[src/rtl/fib2axis_rxctrl_pkg.sv]
// rtl/fib2axis_rxctrl_pkg.sv - shared definitions for the fibre-to-AXIS RX control path
package fib2axis_rxctrl_pkg;

    localparam int DATA_BYTES   = 8;
    localparam int BCNT_LEN_MSB = 15;
    localparam int BCNT_BAD_BIT = 31;

    typedef enum logic [4:0] {
        RX_IDLE = 5'h01,
        RX_BCNT = 5'h02,
        RX_LEN  = 5'h04,
        RX_DATA = 5'h08,
        RX_DONE = 5'h10
    } rx_state_t;

    typedef struct packed {
        logic [DATA_BYTES*8-1:0] tdata;
        logic [DATA_BYTES-1:0]   tstrb;
        logic                    tlast;
        logic                    tuser;
    } rx_beat_t;

    function automatic logic [13:0] beat_count(input logic [15:0] len);
        logic [16:0] sum;
        sum = {1'b0, len} + 17'd7;
        return sum[16:3];
    endfunction

    // A partial last word keeps only its low len[2:0] bytes.
    function automatic logic [7:0] last_keep(input logic [2:0] rem);
        return (rem == 3'd0) ? 8'hff : (8'hff >> (4'd8 - {1'b0, rem}));
    endfunction

endpackage

[src/rtl/fib2axis_rxctrl_skid.sv]
// rtl/fib2axis_rxctrl_skid.sv - 2-entry skid buffer feeding the RX AXI-Stream master
module fib2axis_rxctrl_skid
    import fib2axis_rxctrl_pkg::*;
(
    input  logic       clk,
    input  logic       reset_,
    input  logic       wr_en,
    input  rx_beat_t   wr_beat,
    output logic [1:0] occupancy,
    output logic       full,
    output logic       out_valid,
    output rx_beat_t   out_beat,
    input  logic       out_ready
);

    rx_beat_t tail;
    logic     pop;

    assign out_valid = (occupancy != 2'd0);
    assign full      = (occupancy == 2'd2);
    assign pop       = out_valid & out_ready;

    // out_beat is the head entry; it only changes when empty or when popped.
    always_ff @(posedge clk or negedge reset_) begin
        if (!reset_) begin
            occupancy <= 2'd0;
            out_beat  <= '0;
            tail      <= '0;
        end else begin
            case (occupancy)
                2'd0: begin
                    if (wr_en) begin
                        out_beat  <= wr_beat;
                        occupancy <= 2'd1;
                    end
                end
                2'd1: begin
                    if (wr_en && pop) begin
                        out_beat <= wr_beat;
                    end else if (wr_en) begin
                        tail      <= wr_beat;
                        occupancy <= 2'd2;
                    end else if (pop) begin
                        occupancy <= 2'd0;
                    end
                end
                default: begin
                    if (pop) begin
                        out_beat <= tail;
                        if (wr_en) tail <= wr_beat;
                        else       occupancy <= 2'd1;
                    end
                end
            endcase
        end
    end

endmodule

[src/rtl/fib2axis_rxctrl.sv]
// rtl/fib2axis_rxctrl.sv - pops RX byte counts and data words, drives the MAC-side AXI-Stream master
module fib2axis_rxctrl
    import fib2axis_rxctrl_pkg::*;
#(
    parameter int DATA_WIDTH = 64,
    parameter int DATA_PTR   = 8,
    parameter int BCNT_WIDTH = 32,
    parameter int BCNT_PTR   = 2
) (
    input  logic                  clk,
    input  logic                  reset_,
    output logic [DATA_WIDTH-1:0] rx_axis_mac_tdata,
    output logic                  rx_axis_mac_tvalid,
    output logic                  rx_axis_mac_tlast,
    output logic                  rx_axis_mac_tuser,
    output logic [7:0]            rx_axis_mac_tstrb,
    input  logic                  rx_axis_mac_tready,
    input  logic [BCNT_WIDTH-1:0] rd_rxbcnt_fifo,
    output logic                  rxbcnt_rdreq,
    input  logic                  rxbcnt_rdempty,
    input  logic [BCNT_PTR:0]     rxbcnt_rdusedw,
    input  logic [DATA_WIDTH-1:0] rd_rxdata_fifo,
    output logic                  rxdata_rdreq,
    input  logic                  rxdata_rdempty,
    input  logic [DATA_PTR:0]     rxdata_rdusedw,
    output logic [31:0]           rx_statistics_vector,
    output logic                  rx_statistics_valid,
    output logic                  test
);

    rx_state_t   state;
    logic [15:0] len_q;
    logic        bad_q;
    logic [13:0] beats_q;
    logic [13:0] rd_left;
    logic [13:0] wr_cnt;
    logic [7:0]  lastkeep_q;
    logic        inflight;

    logic [15:0] bcnt_len;
    logic        bcnt_bad;
    logic [1:0]  skid_occ;
    logic        skid_full;
    logic        pop;
    logic [2:0]  pending;
    rx_beat_t    wr_beat;
    rx_beat_t    out_beat;

    assign bcnt_len = rd_rxbcnt_fifo[BCNT_LEN_MSB:0];
    assign bcnt_bad = rd_rxbcnt_fifo[BCNT_BAD_BIT];
    assign pop      = rx_axis_mac_tvalid & rx_axis_mac_tready;
    assign pending  = {1'b0, skid_occ} + {2'b0, inflight};

    // A word popped this cycle frees a slot, so a full pipeline keeps 1 beat/clk.
    assign rxdata_rdreq = (state == RX_DATA) && (rd_left != 14'd0) && !rxdata_rdempty &&
                          (pending < (3'd2 + {2'b0, pop}));

    always_comb begin
        wr_beat       = '0;
        wr_beat.tdata = rd_rxdata_fifo;
        wr_beat.tlast = (wr_cnt == beats_q - 14'd1);
        wr_beat.tstrb = wr_beat.tlast ? lastkeep_q : 8'hff;
        wr_beat.tuser = wr_beat.tlast & bad_q;
    end

    always_ff @(posedge clk or negedge reset_) begin
        if (!reset_) begin
            state                <= RX_IDLE;
            rxbcnt_rdreq         <= 1'b0;
            len_q                <= '0;
            bad_q                <= 1'b0;
            beats_q              <= '0;
            lastkeep_q           <= '0;
            rd_left              <= '0;
            wr_cnt               <= '0;
            inflight             <= 1'b0;
            rx_statistics_vector <= '0;
            rx_statistics_valid  <= 1'b0;
        end else begin
            rxbcnt_rdreq        <= 1'b0;
            rx_statistics_valid <= 1'b0;
            inflight            <= rxdata_rdreq;
            if (inflight)     wr_cnt  <= wr_cnt + 14'd1;
            if (rxdata_rdreq) rd_left <= rd_left - 14'd1;
            case (state)
                RX_IDLE: begin
                    if (!rxbcnt_rdempty) begin
                        state        <= RX_BCNT;
                        rxbcnt_rdreq <= 1'b1;
                    end
                end
                RX_BCNT: state <= RX_LEN;
                RX_LEN: begin
                    len_q      <= bcnt_len;
                    bad_q      <= bcnt_bad;
                    beats_q    <= beat_count(bcnt_len);
                    rd_left    <= beat_count(bcnt_len);
                    lastkeep_q <= last_keep(bcnt_len[2:0]);
                    wr_cnt     <= '0;
                    state      <= (bcnt_len == 16'd0) ? RX_IDLE : RX_DATA;
                end
                RX_DATA: begin
                    if (rxdata_rdreq && rd_left == 14'd1) state <= RX_DONE;
                end
                RX_DONE: begin
                    if (pop && out_beat.tlast) begin
                        state                <= RX_IDLE;
                        rx_statistics_vector <= {bad_q, 15'b0, len_q};
                        rx_statistics_valid  <= 1'b1;
                    end
                end
                default: state <= RX_IDLE;
            endcase
        end
    end

    fib2axis_rxctrl_skid u_skid (
        .clk       (clk),
        .reset_    (reset_),
        .wr_en     (inflight),
        .wr_beat   (wr_beat),
        .occupancy (skid_occ),
        .full      (skid_full),
        .out_valid (rx_axis_mac_tvalid),
        .out_beat  (out_beat),
        .out_ready (rx_axis_mac_tready)
    );

    assign rx_axis_mac_tdata = out_beat.tdata;
    assign rx_axis_mac_tstrb = out_beat.tstrb;
    assign rx_axis_mac_tlast = out_beat.tlast;
    assign rx_axis_mac_tuser = out_beat.tuser;
    assign test              = 1'b0;

    logic unused_ok;
    assign unused_ok = ^{rxbcnt_rdusedw, rxdata_rdusedw,
                         rd_rxbcnt_fifo[BCNT_BAD_BIT-1:BCNT_LEN_MSB+1], skid_full};

endmodule

[config.mk]
export PLATFORM = asap7
export DESIGN_NAME = fib2axis_rxctrl
export DESIGN_NICKNAME = d
export VERILOG_FILES = /design/src/rtl/fib2axis_rxctrl_pkg.sv /design/src/rtl/fib2axis_rxctrl_skid.sv /design/src/rtl/fib2axis_rxctrl.sv
export SDC_FILE = /design/constraint.sdc
export NUM_CORES = 1
export LEC_CHECK = 0
export ABC_CLOCK_PERIOD_IN_PS = 390
export BUFFER_PORTS_ARGS = -buffer_cell BUFx3_ASAP7_75t_R
export CORE_ASPECT_RATIO = 0.5
export CORE_MARGIN = 1.2
export CORE_UTILIZATION = 35
export CORNER = TC
export CTS_CLUSTER_DIAMETER = 15
export DETAILED_ROUTE_END_ITERATION = 10
export HOLD_SLACK_MARGIN = 10.0
export SKIP_CTS_REPAIR_TIMING = 1
export SYNTH_ARGS = -nofsm -noshare
export SYNTH_HDL_FRONTEND = slang
export SYNTH_SLANG_ARGS = --single-unit
[constraint.sdc]
# times in ps, capacitances in fF
create_clock -name clk -period 390 [get_ports clk]
set_input_delay 78 -clock clk [delete_from_list [all_inputs] [get_ports clk]]
set_output_delay 78 -clock clk [all_outputs]
set_load 2 [all_outputs]
# After elaboration in Yosys (flattened, before gate mapping)
# Cells that the tools add are included.
op_classes:
  add_sub_neg: 7
  muxes: 30
  div: 0
  eq_ne: 16
  multipliers: 0
  reduce_logical: 21
  bitwise_logic: 3
  magnitude_cmp: 1
  shift: 1
op_table:
  columns: ["op", "count"]
  rows:
  - ["2-to-1 mux 74 bit", 6]
  - ["case mux 74 bit (2 select lines)", 2]
  - ["2-to-1 mux 14 bit", 4]
  - ["subtractor 14 x 1 -> 14 bit (second input constant)", 2]
  - ["case mux 5 bit (5 select lines)", 1]
  - ["adder 16 x 3 -> 17 bit (second input constant)", 1]
  - ["logical NOT 16 bit", 1]
  - ["2-to-1 mux 8 bit", 2]
  - ["2-to-1 mux 5 bit", 3]
  - ["adder 14 x 1 -> 14 bit (second input constant)", 1]
  - ["== test 14 x 1 -> 1 bit (second input constant)", 1]
  - ["== test 14 bit", 1]
  - ["nonzero test 14 bit", 1]
  - ["2-to-1 mux 2 bit", 6]
  - ["AND reduction 3 bit", 3]
  - ["inequality test 2 bit (second input constant)", 4]
  - ["nonzero test 2 bit", 4]
  - ["right shift 8 x 4 -> 8 bit (first input constant)", 1]
  - ["logical AND 1 bit", 6]
  - ["== test 5 x 1 -> 1 bit (second input constant)", 1]
  - ["== test 5 x 2 -> 1 bit (second input constant)", 1]
  - ["== test 5 x 3 -> 1 bit (second input constant)", 1]
  - ["== test 5 x 4 -> 1 bit (second input constant)", 1]
  - ["== test 5 bit (second input constant)", 1]
  - ["other kinds (19)", 24]
word_totals:
  mem_count: 0
  mem_bits_rw: 0
  latch_bits: 0
  rom_bits: 0
  out_inout_bits: 111
  register_bits: 242

# Longest topological paths before layout
# Gate-level depths: netlist of run 1.
logic_depth:
  depth_word: 8
  depth_mapped: 8

# Cells and area by module
# Synthesis of run 1 repeated with hierarchy kept, for this count alone.
hier_totals:
  cells_unflattened: 1288
  hier_area_um2: 185.181
modules_own_cells:
  columns: ["mod", "area_each_um2", "cells_each", "n_inst"]
  rows:
  - ["fib2axis_rxctrl_skid", 108.067, 745, 1]
  - ["fib2axis_rxctrl", 77.114, 543, 1]

# Worst setup path after synthesis of run 1
# OpenSTA, ideal clock, no wires.
synth_path:
  path_kind: "reg2reg"
  start: "register beats_q[1]"
  end: "register u_skid.tail[0] in the netlist's numbering"
  slack_ps: 29.3
  t_arrival_ps: 332.0
  stages_incl_launch_ff: 8
  t_required_ps: 361.4
  setup_time_ps: 28.6
  path_cell_list: "DFFASRHQNx1 -> AND5x2 -> AND4x1 -> XNOR2x2 -> OR5x1 -> OR5x1 -> BUFx6f -> OAI22x1"
synth_between:
  elab_chain_len: 6
  elab_cells_between_ends: 7
  classes_between: "1 x add/sub; 1 x eq/ne; 4 x mux; 1 x bitwise"
synth_lines:
  columns: ["item", "line_no", "rtl"]
  rows:
  - ["from (decl)", "fib2axis_rxctrl.sv:34", "logic [13:0] beats_q;"]
  - ["from (signal assigned)", "fib2axis_rxctrl.sv:96", "beats_q <= beat_count(bcnt_len);"]
  - ["subtractor 14 x 1 -> 14 bit (*)", "fib2axis_rxctrl.sv:61", "wr_beat.tlast = (wr_cnt == beats_q - 14'd1);"]
  - ["== test 14 bit (*)", "fib2axis_rxctrl.sv:61", null]
  - ["bitwise AND 1 bit (*)", "fib2axis_rxctrl.sv:63", "wr_beat.tuser = wr_beat.tlast & bad_q;"]
  - ["2-to-1 mux 74 bit (*)", "fib2axis_rxctrl_skid.sv:40, fib2axis_rxctrl_skid.sv:50", null]
  - ["2-to-1 mux 74 bit (on tied branches)", "fib2axis_rxctrl_skid.sv:48, fib2axis_rxctrl_skid.sv:38", null]
  - ["case mux 74 bit (2 select lines) (*)", "fib2axis_rxctrl_skid.sv:30", "case (occupancy)"]
  - ["to (signal assigned)", "fib2axis_rxctrl_skid.sv:41", "tail <= wr_beat;"]
  - ["to (signal assigned)", "fib2axis_rxctrl_skid.sv:50", "if (wr_en) tail <= wr_beat;"]
  - ["to (decl)", "fib2axis_rxctrl_skid.sv:16", "rx_beat_t tail;"]
# Every way passes the cells marked *; elsewhere a longest branch is shown, timed or not. The select of a mux whose other input is x is not followed.
# A chain may end at the register's enable or synchronous reset.

# Final worst setup path of run 1
layout_path:
  start: "register rd_left[8]"
  end: "output rxdata_rdreq"
layout_between:
  elab_chain_len: 4
layout_lines:
  columns: ["item", "line_no", "rtl"]
  rows:
  - ["from (decl)", "fib2axis_rxctrl.sv:35", "logic [13:0] rd_left;"]
  - ["from (signal assigned)", "fib2axis_rxctrl.sv:84", "if (rxdata_rdreq) rd_left <= rd_left - 14'd1;"]
  - ["from (signal assigned)", "fib2axis_rxctrl.sv:97", "rd_left <= beat_count(bcnt_len);"]
  - ["nonzero test 14 bit", "fib2axis_rxctrl.sv:55", "assign rxdata_rdreq = (state == RX_DATA) && (rd_left != 14'd0) && !rxdata_rdempty &&"]
  - ["logical AND 1 bit (3 in a row)", "fib2axis_rxctrl.sv:55", null]
  - ["to (decl)", "fib2axis_rxctrl.sv:23", "output logic rxdata_rdreq,"]
# No other way between the ends.

==> results of run 1 <==
## cells in the mapped netlist (all sizes together)
library cell  instances  share of area, %
XNOR2                21               1.9
AOI21                95               6.3
AND5                  9              0.69
AOI22                 2              0.16
OR2                   7              0.35
OAI22                 3              0.25
BUF                  87               3.7
OA22                  1             0.082
AO22                  1             0.074
TIEHI                 1             0.025
NAND2               126               6.2
INV                 120               3.0
AND4                 22               1.3
AOI221                1              0.12
AO32                  2              0.13
DFFASRHQN           242                52
TIELO                 1             0.025
OR5                   6              0.40
XOR2                 21               1.9
AND2                 23               1.1
OR3                  22               1.1
OAI21                 5              0.33
AO21                101               5.0
OA211                66               4.3
NAND3                 4              0.36
OA21                 48               2.8
OR4                   4              0.23
AOI211                5              0.49
NOR2                 85               4.2
AND3                 35               1.7
## per-stage QoR
stage,hold WS [ps],cell area (um^2),power [mW],TNS [ps],std cells
3_5_place_dp,56.1,206,1.84,0,1695
3_3_place_gp,56.1,206,1.84,0,1695
4_1_cts,3.04,211,2.35,-47.2,1715
6_report,13.4,213,2.34,0,1739
2_1_floorplan,51.3,188,1.57,0,1422
5_1_grt,10.0,213,2.43,-9.62,1739
## layer usage
metal / GRT usage, % / up-vias / part of all wire [%]
M7: 0 / - / 0
M6: 0 / 0 / 0
M5: 3.06 / 2 / 7.4
M4: 1.28 / 215 / 5.6
M3: 14.0 / 565 / 50
M2: 15.0 / 6699 / 37
M1: - / 4451 / -
## power by group through the flow
stage	clock [mW]	sequential [mW]	combinational [mW]
after floorplan	0	1.09	0.471
after global placement	0	1.11	0.720
after detailed placement	0	1.12	0.724
after CTS	0.522	1.10	0.726
after global routing	0.542	1.11	0.777
final	0.513	1.10	0.735
## cells by family (layout without fill, tap and decap cells)
family / count (synthesis) / count (layout) / share of synthesized area (%)
AND/OR/NAND/NOR: 343 / 343 / 17.7
XOR/XNOR: 42 / 42 / 3.81
AO/OA/AOI/OAI: 330 / 330 / 20.0
other: 2 / 258 / 0.0494
flip-flops: 242 / 242 / 51.8
buffers and inverters: 207 / 378 / 6.68
## worst reg2reg max path: stages (launching register included)
cell and delay, ps:
DFFASRHQNx1 79, AND4x1 57, AND5x1 52, OAI22x1 15, AO21x1 23, OR5x1 47, BUFx3 38, OAI22x1 29
## path summary, 6_finish.rpt
path / start / endpoint / slack, ps / depth (start not counted)
worst max-delay path: rd_left[8] / rxdata_rdreq / 4 / 5
worst min-delay path: reset_ / u_skid.out_beat[51] / 13 / 2
worst max register to register: beats_q[8] / u_skid.tail[0] / 26 / 7
worst min register to register: u_skid.tail[0] / u_skid.tail[0] / 55 / 1
max in group asynchronous: reset_ / beats_q[5] / 239 / 3
min in group clk: rd_rxdata_fifo[54] / u_skid.tail[64] / 15 / 2
## cell type report
type	count	share of cell area, %
sequential	242	43.1
multi-input combinational	715	34.6
timing repair buffer	238	10.3
tie	258	5.30
inverter	120	2.46
clock buffer	19	2.30
tap	146	2.00
clock inverter	1	0.0342
## sequential cells by signal, summed over array words and instances, names as in the netlist, 2 cells and up
register              count
wr_cnt                   14
state                     5
rd_left                  14
u_skid.tail              74
rx_statistics_vector     17
u_skid.out_beat          74
len_q                    16
lastkeep_q                8
u_skid.occupancy          2
beats_q                  14
==> out/metrics.cfg, run 1 <==
[outcome]
status=completed

[critical_path]
crit_path_start_kind=flip-flop
cp_data_required_time_ps=312
path_cells=AND3x1 > AND5x2 > AOI211x1 > BUFx6f > BUFx6f
end_kind=primary output
path_max_fanout=5
worst-path-buf-inv=2
path_delay_family=simple AND/OR/NAND/NOR gates
crit_path_max_incr_delay_ps=65
cp_slowest_cell=DFFASRHQNx1
worstSetupPathType=flip-flop to primary output
arrival_ps=308
crit_path_frequent_cell=BUFx6f

[sta]
fin_ws_ps=3.58
hold_viol=0
period_needed_ps=386
rsz0062_at_grt=true
setup_viol=0
period_share_pct=99.1
clock_skew_ps=6.70
max_freq_mhz=2590
slew_headroom_pct=20.5
slew_violations=0
worst_pin_slew_ps=254

[power]
power.internal_mw=1.58
p_per_area_mw_per_mm2=11000
switching_share_pct=32.4
power_frac_comb_pct=31.4
p_switching_mw=0.758
clkPwrFrac_pct=21.9
p_leak_nw=169
p_seq_share_pct=46.7
peakVddDrop_mv=3.65

[global_routing]
grt_start_max_net_pins=79
groute.usage.overall_pct=6.81
grt_pass1_vias=10800
grt-ovfl-total=0
grt_pass1_wl_um=5700

[yosys]
synth_area_um2=177
synth_cells=1166
synth_seq_cells=242
yosysSeqAreaShare_pct=51.8
avgSynthCellArea_um2=0.152
synth_cell_types=34
yosys_warnings=1

[placement]
pre_cts_slack_ps=34.2
place.gp.congestion=0.544
io_buffers=180
dpl.hpwl_um=2540

[clocking]
cts_root_buf=BUFx8
clkLatencyLatePin_ps=82
cts_htree_levels=1
clockBufferDepth=3
numCtsBuffers=14
clk_pin_slew_worst_paths_ps=16
cts_sinks=242
cts_tree=built

[route]
wl_um=3630
drtAntennaViolNets=0
drt-wirelength-per-cell_um=2.09
route.m4.wl_um=204
m2Wirelength_um=1340
drc=0
viasPerCell=6.86
wl_m3_um=1810
vias=11900
drt_iter0_markers=262
drt_first_pass_iters=4

[finish]
nets=1702
drive_gt1_share_pct=28.1
fill_cells=2567
fin_util_pct=42.9
layout_common_cells=242 x DFFASRHQNx1, 242 x TIEHIx1, 215 x BUFx3
seqCellArea_um2=91.7
multi_input_area_um2=73.6
n_antenna_cell=0
synthToLayoutAreaGrowth_pct=20.3

[die]
fp.dieH_um=18.3
core-area_um2=497
die_w_um=34.2
io_pins=224
die_area_um2=626
start_util_pct=35.6
placementRows=58

[hold_path]
min_path_type=primary input to async pin

[run]
maxCapViolCount=0

(Power assumes the default switching activity.)
==> inputs of run 2 (changes only) <==
--- a/config.mk
+++ b/config.mk
@@ -12,9 +12,12 @@
 export CORE_UTILIZATION = 35
 export CORNER = TC
 export CTS_CLUSTER_DIAMETER = 15
+export CTS_CLUSTER_SIZE = 24
 export DETAILED_ROUTE_END_ITERATION = 10
 export HOLD_SLACK_MARGIN = 10.0
+export PLACE_DENSITY = 0.57
 export SKIP_CTS_REPAIR_TIMING = 1
+export SKIP_LAST_GASP = 1
 export SYNTH_ARGS = -nofsm -noshare
 export SYNTH_HDL_FRONTEND = slang
 export SYNTH_SLANG_ARGS = --single-unit
==> run 2 against run 1 <==
Against the previous run:
- the flow now finishes with violations (negative setup slack)
- routed wire length increased by 3.9%
- die area unchanged
- count of clock-buffer cells in the layout is 4 lower
- sequential power is essentially flat
- register-to-register slack lost 12 ps
- worst setup slack got worse by 10 ps
==> out/metrics.cfg, run 2 (same netlist as run 1, synthesis figures left out) <==
[die]
core-area_um2=497
die_w_um=34.2
io_pins=224
start_util_pct=35.6
die_area_um2=626
fp.dieH_um=18.3
placementRows=58

[global_routing]
grt-ovfl-total=0
grt_start_max_net_pins=132
grt_pass1_vias=11600
groute.usage.overall_pct=7.12
grt_pass1_wl_um=6020

[sta]
slew_headroom_pct=31.8
rsz0062_at_grt=true
slew_violations=0
worst_pin_slew_ps=218
hold_viol=0
max_freq_mhz=2520
period_needed_ps=397
period_share_pct=102
setup_viol=1
clock_skew_ps=8.03
setup_tns_ps=-6.89
fin_ws_ps=-6.89

[power]
p_per_area_mw_per_mm2=10900
peakVddDrop_mv=3.92
p_leak_nw=167

[finish]
n_antenna_cell=0
reg_top3=u_skid.out_beat: 74 flops, u_skid.tail: 74 flops, rx_statistics_vector: 17 flops
layout_common_cells=242 x DFFASRHQNx1, 242 x TIEHIx1, 209 x BUFx3
nets=1707
synthToLayoutAreaGrowth_pct=20.1
final_area_um2=213
drive_gt1_share_pct=28.1

[placement]
place.gp.congestion=0.546
dpl.hpwl_um=2660
io_buffers=180
placed_area_um2=205

[route]
viasPerCell=7.00
drt_iter0_markers=286
drt-wirelength-per-cell_um=2.17
drc=0
wl_um=3770
m2Wirelength_um=1360
drtAntennaViolNets=0
highest_layer=M5
vias=12200
route.m4.wl_um=183
wl_m3_um=2010
drt_first_pass_iters=4

[critical_path]
path_cells=AND4x1 > AND5x2 > AOI211x1 > BUFx6f > BUFx6f
rr_worst_depth=7
rr_startpoint=beats_q[2]
crit_path_max_incr_delay_ps=76
r2r_setup_slack_ps=14
arrival_ps=319
cp_slowest_cell=DFFASRHQNx1
r2r-end=u_skid.tail[9]
path_max_fanout=6
end_kind=primary output
crit_path_start_kind=flip-flop
cp_data_required_time_ps=312
crit_path_frequent_cell=BUFx6f
worstSetupPathType=flip-flop to primary output

[clocking]
cts_sinks=242
clkLatencyLatePin_ps=84
clk_pin_slew_worst_paths_ps=20
cts_tree=built
cts_htree_levels=1
clockBufferDepth=3
numCtsBuffers=14
cts_root_buf=BUFx8

[outcome]
status=finished, violations left
violations=negative setup slack

[hold_path]
min_path_type=primary input to async pin

[run]
maxCapViolCount=0

==> run 2: cell types whose count changed in the layout (fill, tap and decap cells not counted) <==
cell        change
BUFx2          +10
INVx3           -1
BUFx24          -1
BUFx8           -1
BUFx3           -6
CKINVDCx16      +1
BUFx6f          +1
BUFx10          -2
==> run 2: per-layer routing <==
layer	vias to the layer above	GRT usage [%]
M7	-	0
M6	0	0
M5	0	2.54
M4	216	1.31
M3	565	15.7
M2	6945	15.0
M1	4456	-
==> run 2: worst max path at each step <==
stage | slack (ps) | start | endpoint | cells past startpoint
global route | -18 | rd_left[4] | rxdata_rdreq | 5
finish | -7 | rd_left[4] | rxdata_rdreq | 5
CTS | -45 | rd_left[4] | rxdata_rdreq | 5
detailed placement | 22 | beats_q[4] | u_skid.out_beat[1] | 7
floorplan | 29 | beats_q[1] | u_skid.tail[0] | 7
global placement | 23 | beats_q[2] | u_skid.out_beat[0] | 7
==> run 2: through the flow <==
step                utilization, %  hold WS, ps  total power [mW]  instances  worst slack, ps
finish                        42.8         4.33              2.33       1740            -6.89
global route                  42.8         8.26              2.42       1740            -17.6
CTS                           42.3        -1.56              2.34       1710            -44.7
detailed placement            41.3         56.8              1.85       1694             22.2
global placement              41.3         56.0              1.84       1694             23.2
floorplan                        -         51.3              1.57       1422             29.3
==> run 2: worst max-delay path, delay by kind of cell, from the launching register on <==
| family | cells | cell delay (ps) |
|---|---|---|
| AO/OA/AOI/OAI | 1 | 27 |
| buffers and inverters | 2 | 48 |
| flip-flops | 1 | 76 |
| AND/OR/NAND/NOR | 2 | 81 |
==> run 2: area by class of cell <==
class                           count  area, um^2
Clock buffer                       15        4.37
Clock inverter                      1       0.437
Fill cell                        2493         284
Inverter                          120        5.25
Multi-Input combinational cell    715        73.6
Sequential cell                   242        91.7
Tap cell                          146        4.26
Tie cell                          258        11.3
Timing Repair Buffer              243        21.8
==> run 2: power breakdown <==
part / internal (mW) / leakage (nW) / switching [mW]
combinational: 0.390 / 114 / 0.344
clock: 0.243 / 7.27 / 0.253
sequential: 0.927 / 45.0 / 0.170
==> inputs of run 3 (changes only) <==
--- a/config.mk
+++ b/config.mk
@@ -15,7 +15,7 @@
 export CTS_CLUSTER_SIZE = 24
 export DETAILED_ROUTE_END_ITERATION = 10
 export HOLD_SLACK_MARGIN = 10.0
-export PLACE_DENSITY = 0.57
+export PLACE_DENSITY = 0.54
 export SKIP_CTS_REPAIR_TIMING = 1
 export SKIP_LAST_GASP = 1
 export SYNTH_ARGS = -nofsm -noshare
==> run 3 against run 2 <==
Against the previous run:
- the flow now finishes without violations
- critical endpoint unchanged
- cell area is 0.25% higher
- non-clock buffer count up 1
- core utilization rose by 0.11 points
- total power is 0.18% higher
- cell count barely moved
- via count up 0.67%
- highest routed layer unchanged
- register-to-register slack is essentially flat
- maximum frequency is 3.5% higher
- critical path type unchanged
- worst setup slack better by 14 ps
==> out/metrics.cfg, run 3 (same netlist as run 1, synthesis figures left out) <==
[outcome]
status=completed

[route]
wl_um=3790
drt_first_pass_iters=4
drt-wirelength-per-cell_um=2.18
drc=0
drt_iter0_markers=334
viasPerCell=7.04
drtAntennaViolNets=0
vias=12300

[sta]
slew_headroom_pct=22.9
hold_viol=0
setup_viol=0
rsz0062_at_grt=true
slew_violations=0
worst_pin_slew_ps=247
clock_skew_ps=8.50
fin_ws_ps=6.62
period_needed_ps=383
max_freq_mhz=2610
period_share_pct=98.3

[clocking]
cts_root_buf=BUFx8
clockBufferDepth=3
numCtsBuffers=14
cts_tree=built
cts_htree_levels=1
cts_sinks=242
clk_pin_slew_worst_paths_ps=20
clkLatencyLatePin_ps=85

[critical_path]
critPathLaunch=rd_left[8]
worstSetupPathType=flip-flop to primary output
arrival_ps=305
cp_data_required_time_ps=312
path_delay_family=simple AND/OR/NAND/NOR gates
path_cells=AND3x4 > AND5x2 > AOI211x1 > BUFx6f > BUFx6f
rr_startpoint=beats_q[2]
worst-path-buf-inv=2
crit_path_start_kind=flip-flop
crit_path_max_incr_delay_ps=65
cp_slowest_cell=DFFASRHQNx1
end_kind=primary output
path_max_fanout=5
crit_path_frequent_cell=BUFx6f

[placement]
dpl.hpwl_um=2610
pre_cts_slack_ps=21.3
io_buffers=180
place.gp.congestion=0.551
placed_area_um2=205

[global_routing]
grt_start_max_net_pins=131
grt_pass1_vias=11300
grtUsagem4_pct=1.35
grt_most_used_layer=M3
grt-ovfl-total=0
groute.usage.overall_pct=7.04
grt_pass1_wl_um=5920
grtUsagem3_pct=15.5
use_m2_pct=14.9

[die]
start_util_pct=35.6
die_w_um=34.2
fp.dieH_um=18.3
io_pins=224
placementRows=58
core-area_um2=497
die_area_um2=626

[power]
p_leak_nw=169
p_per_area_mw_per_mm2=10900
peakVddDrop_mv=4.08

[finish]
synthToLayoutAreaGrowth_pct=20.4
layout_common_cells=242 x DFFASRHQNx1, 242 x TIEHIx1, 212 x BUFx3
drive_gt1_share_pct=28.3
n_antenna_cell=0
nets=1708
fin_util_pct=42.9
reg_top3=u_skid.out_beat: 74 flops, u_skid.tail: 74 flops, rx_statistics_vector: 17 flops
final_area_um2=213

[hold_path]
min_path_type=primary input to async pin

[run]
maxCapViolCount=0

run 3: changes by cell type in the layout (fill, tap and decap cells not counted), sizes merged:
cell and change:
BUF +1
run 3: report_power, final:
group	leakage (nW)	internal, mW	switching (mW)
clock	7.27	0.243	0.253
combinational	116	0.393	0.344
sequential	45.0	0.927	0.171
run 3: path summary, 6_finish.rpt:
kind	end	slack, ps	cells past startpoint
worst max-delay path	rxdata_rdreq	7	5
worst min-delay path	u_skid.out_beat[48]	10	2
worst max register to register	u_skid.tail[0]	14	7
worst min register to register	u_skid.tail[0]	57	1
max in group asynchronous	rd_left[4]	223	3
min in group clk	u_skid.tail[68]	14	2
run 3: metrics by stage:
| step | total power, mW | TNS, ps | hold WS, ps | cells |
|---|---|---|---|---|
| 6_report | 2.33 | 0 | 10.2 | 1741 |
| 5_1_grt | 2.42 | -4.64 | 8.43 | 1741 |
| 4_1_cts | 2.34 | -43.2 | -1.50 | 1707 |
| 3_5_place_dp | 1.84 | 0 | 57.2 | 1691 |
| 3_3_place_gp | 1.83 | 0 | 56.3 | 1691 |
| 2_1_floorplan | 1.57 | 0 | 51.3 | 1422 |
run 3: final cells by class:
type / instances / area, um^2
tie cells: 258 / 11.3
clock buffers: 15 / 4.37
inverters: 120 / 5.25
flip-flops and latches: 242 / 91.7
clock inverters: 1 / 0.437
multi-input cells: 715 / 73.8
well taps: 146 / 4.26
repair buffers: 244 / 22.2
fillers: 2506 / 284
run 3: per-layer routing:
metal	vias to the layer above	wire length (um)
M2	7026	1370
M7	-	0
M1	4457	-
M6	0	0
M3	576	2000
M5	0	225
M4	205	195
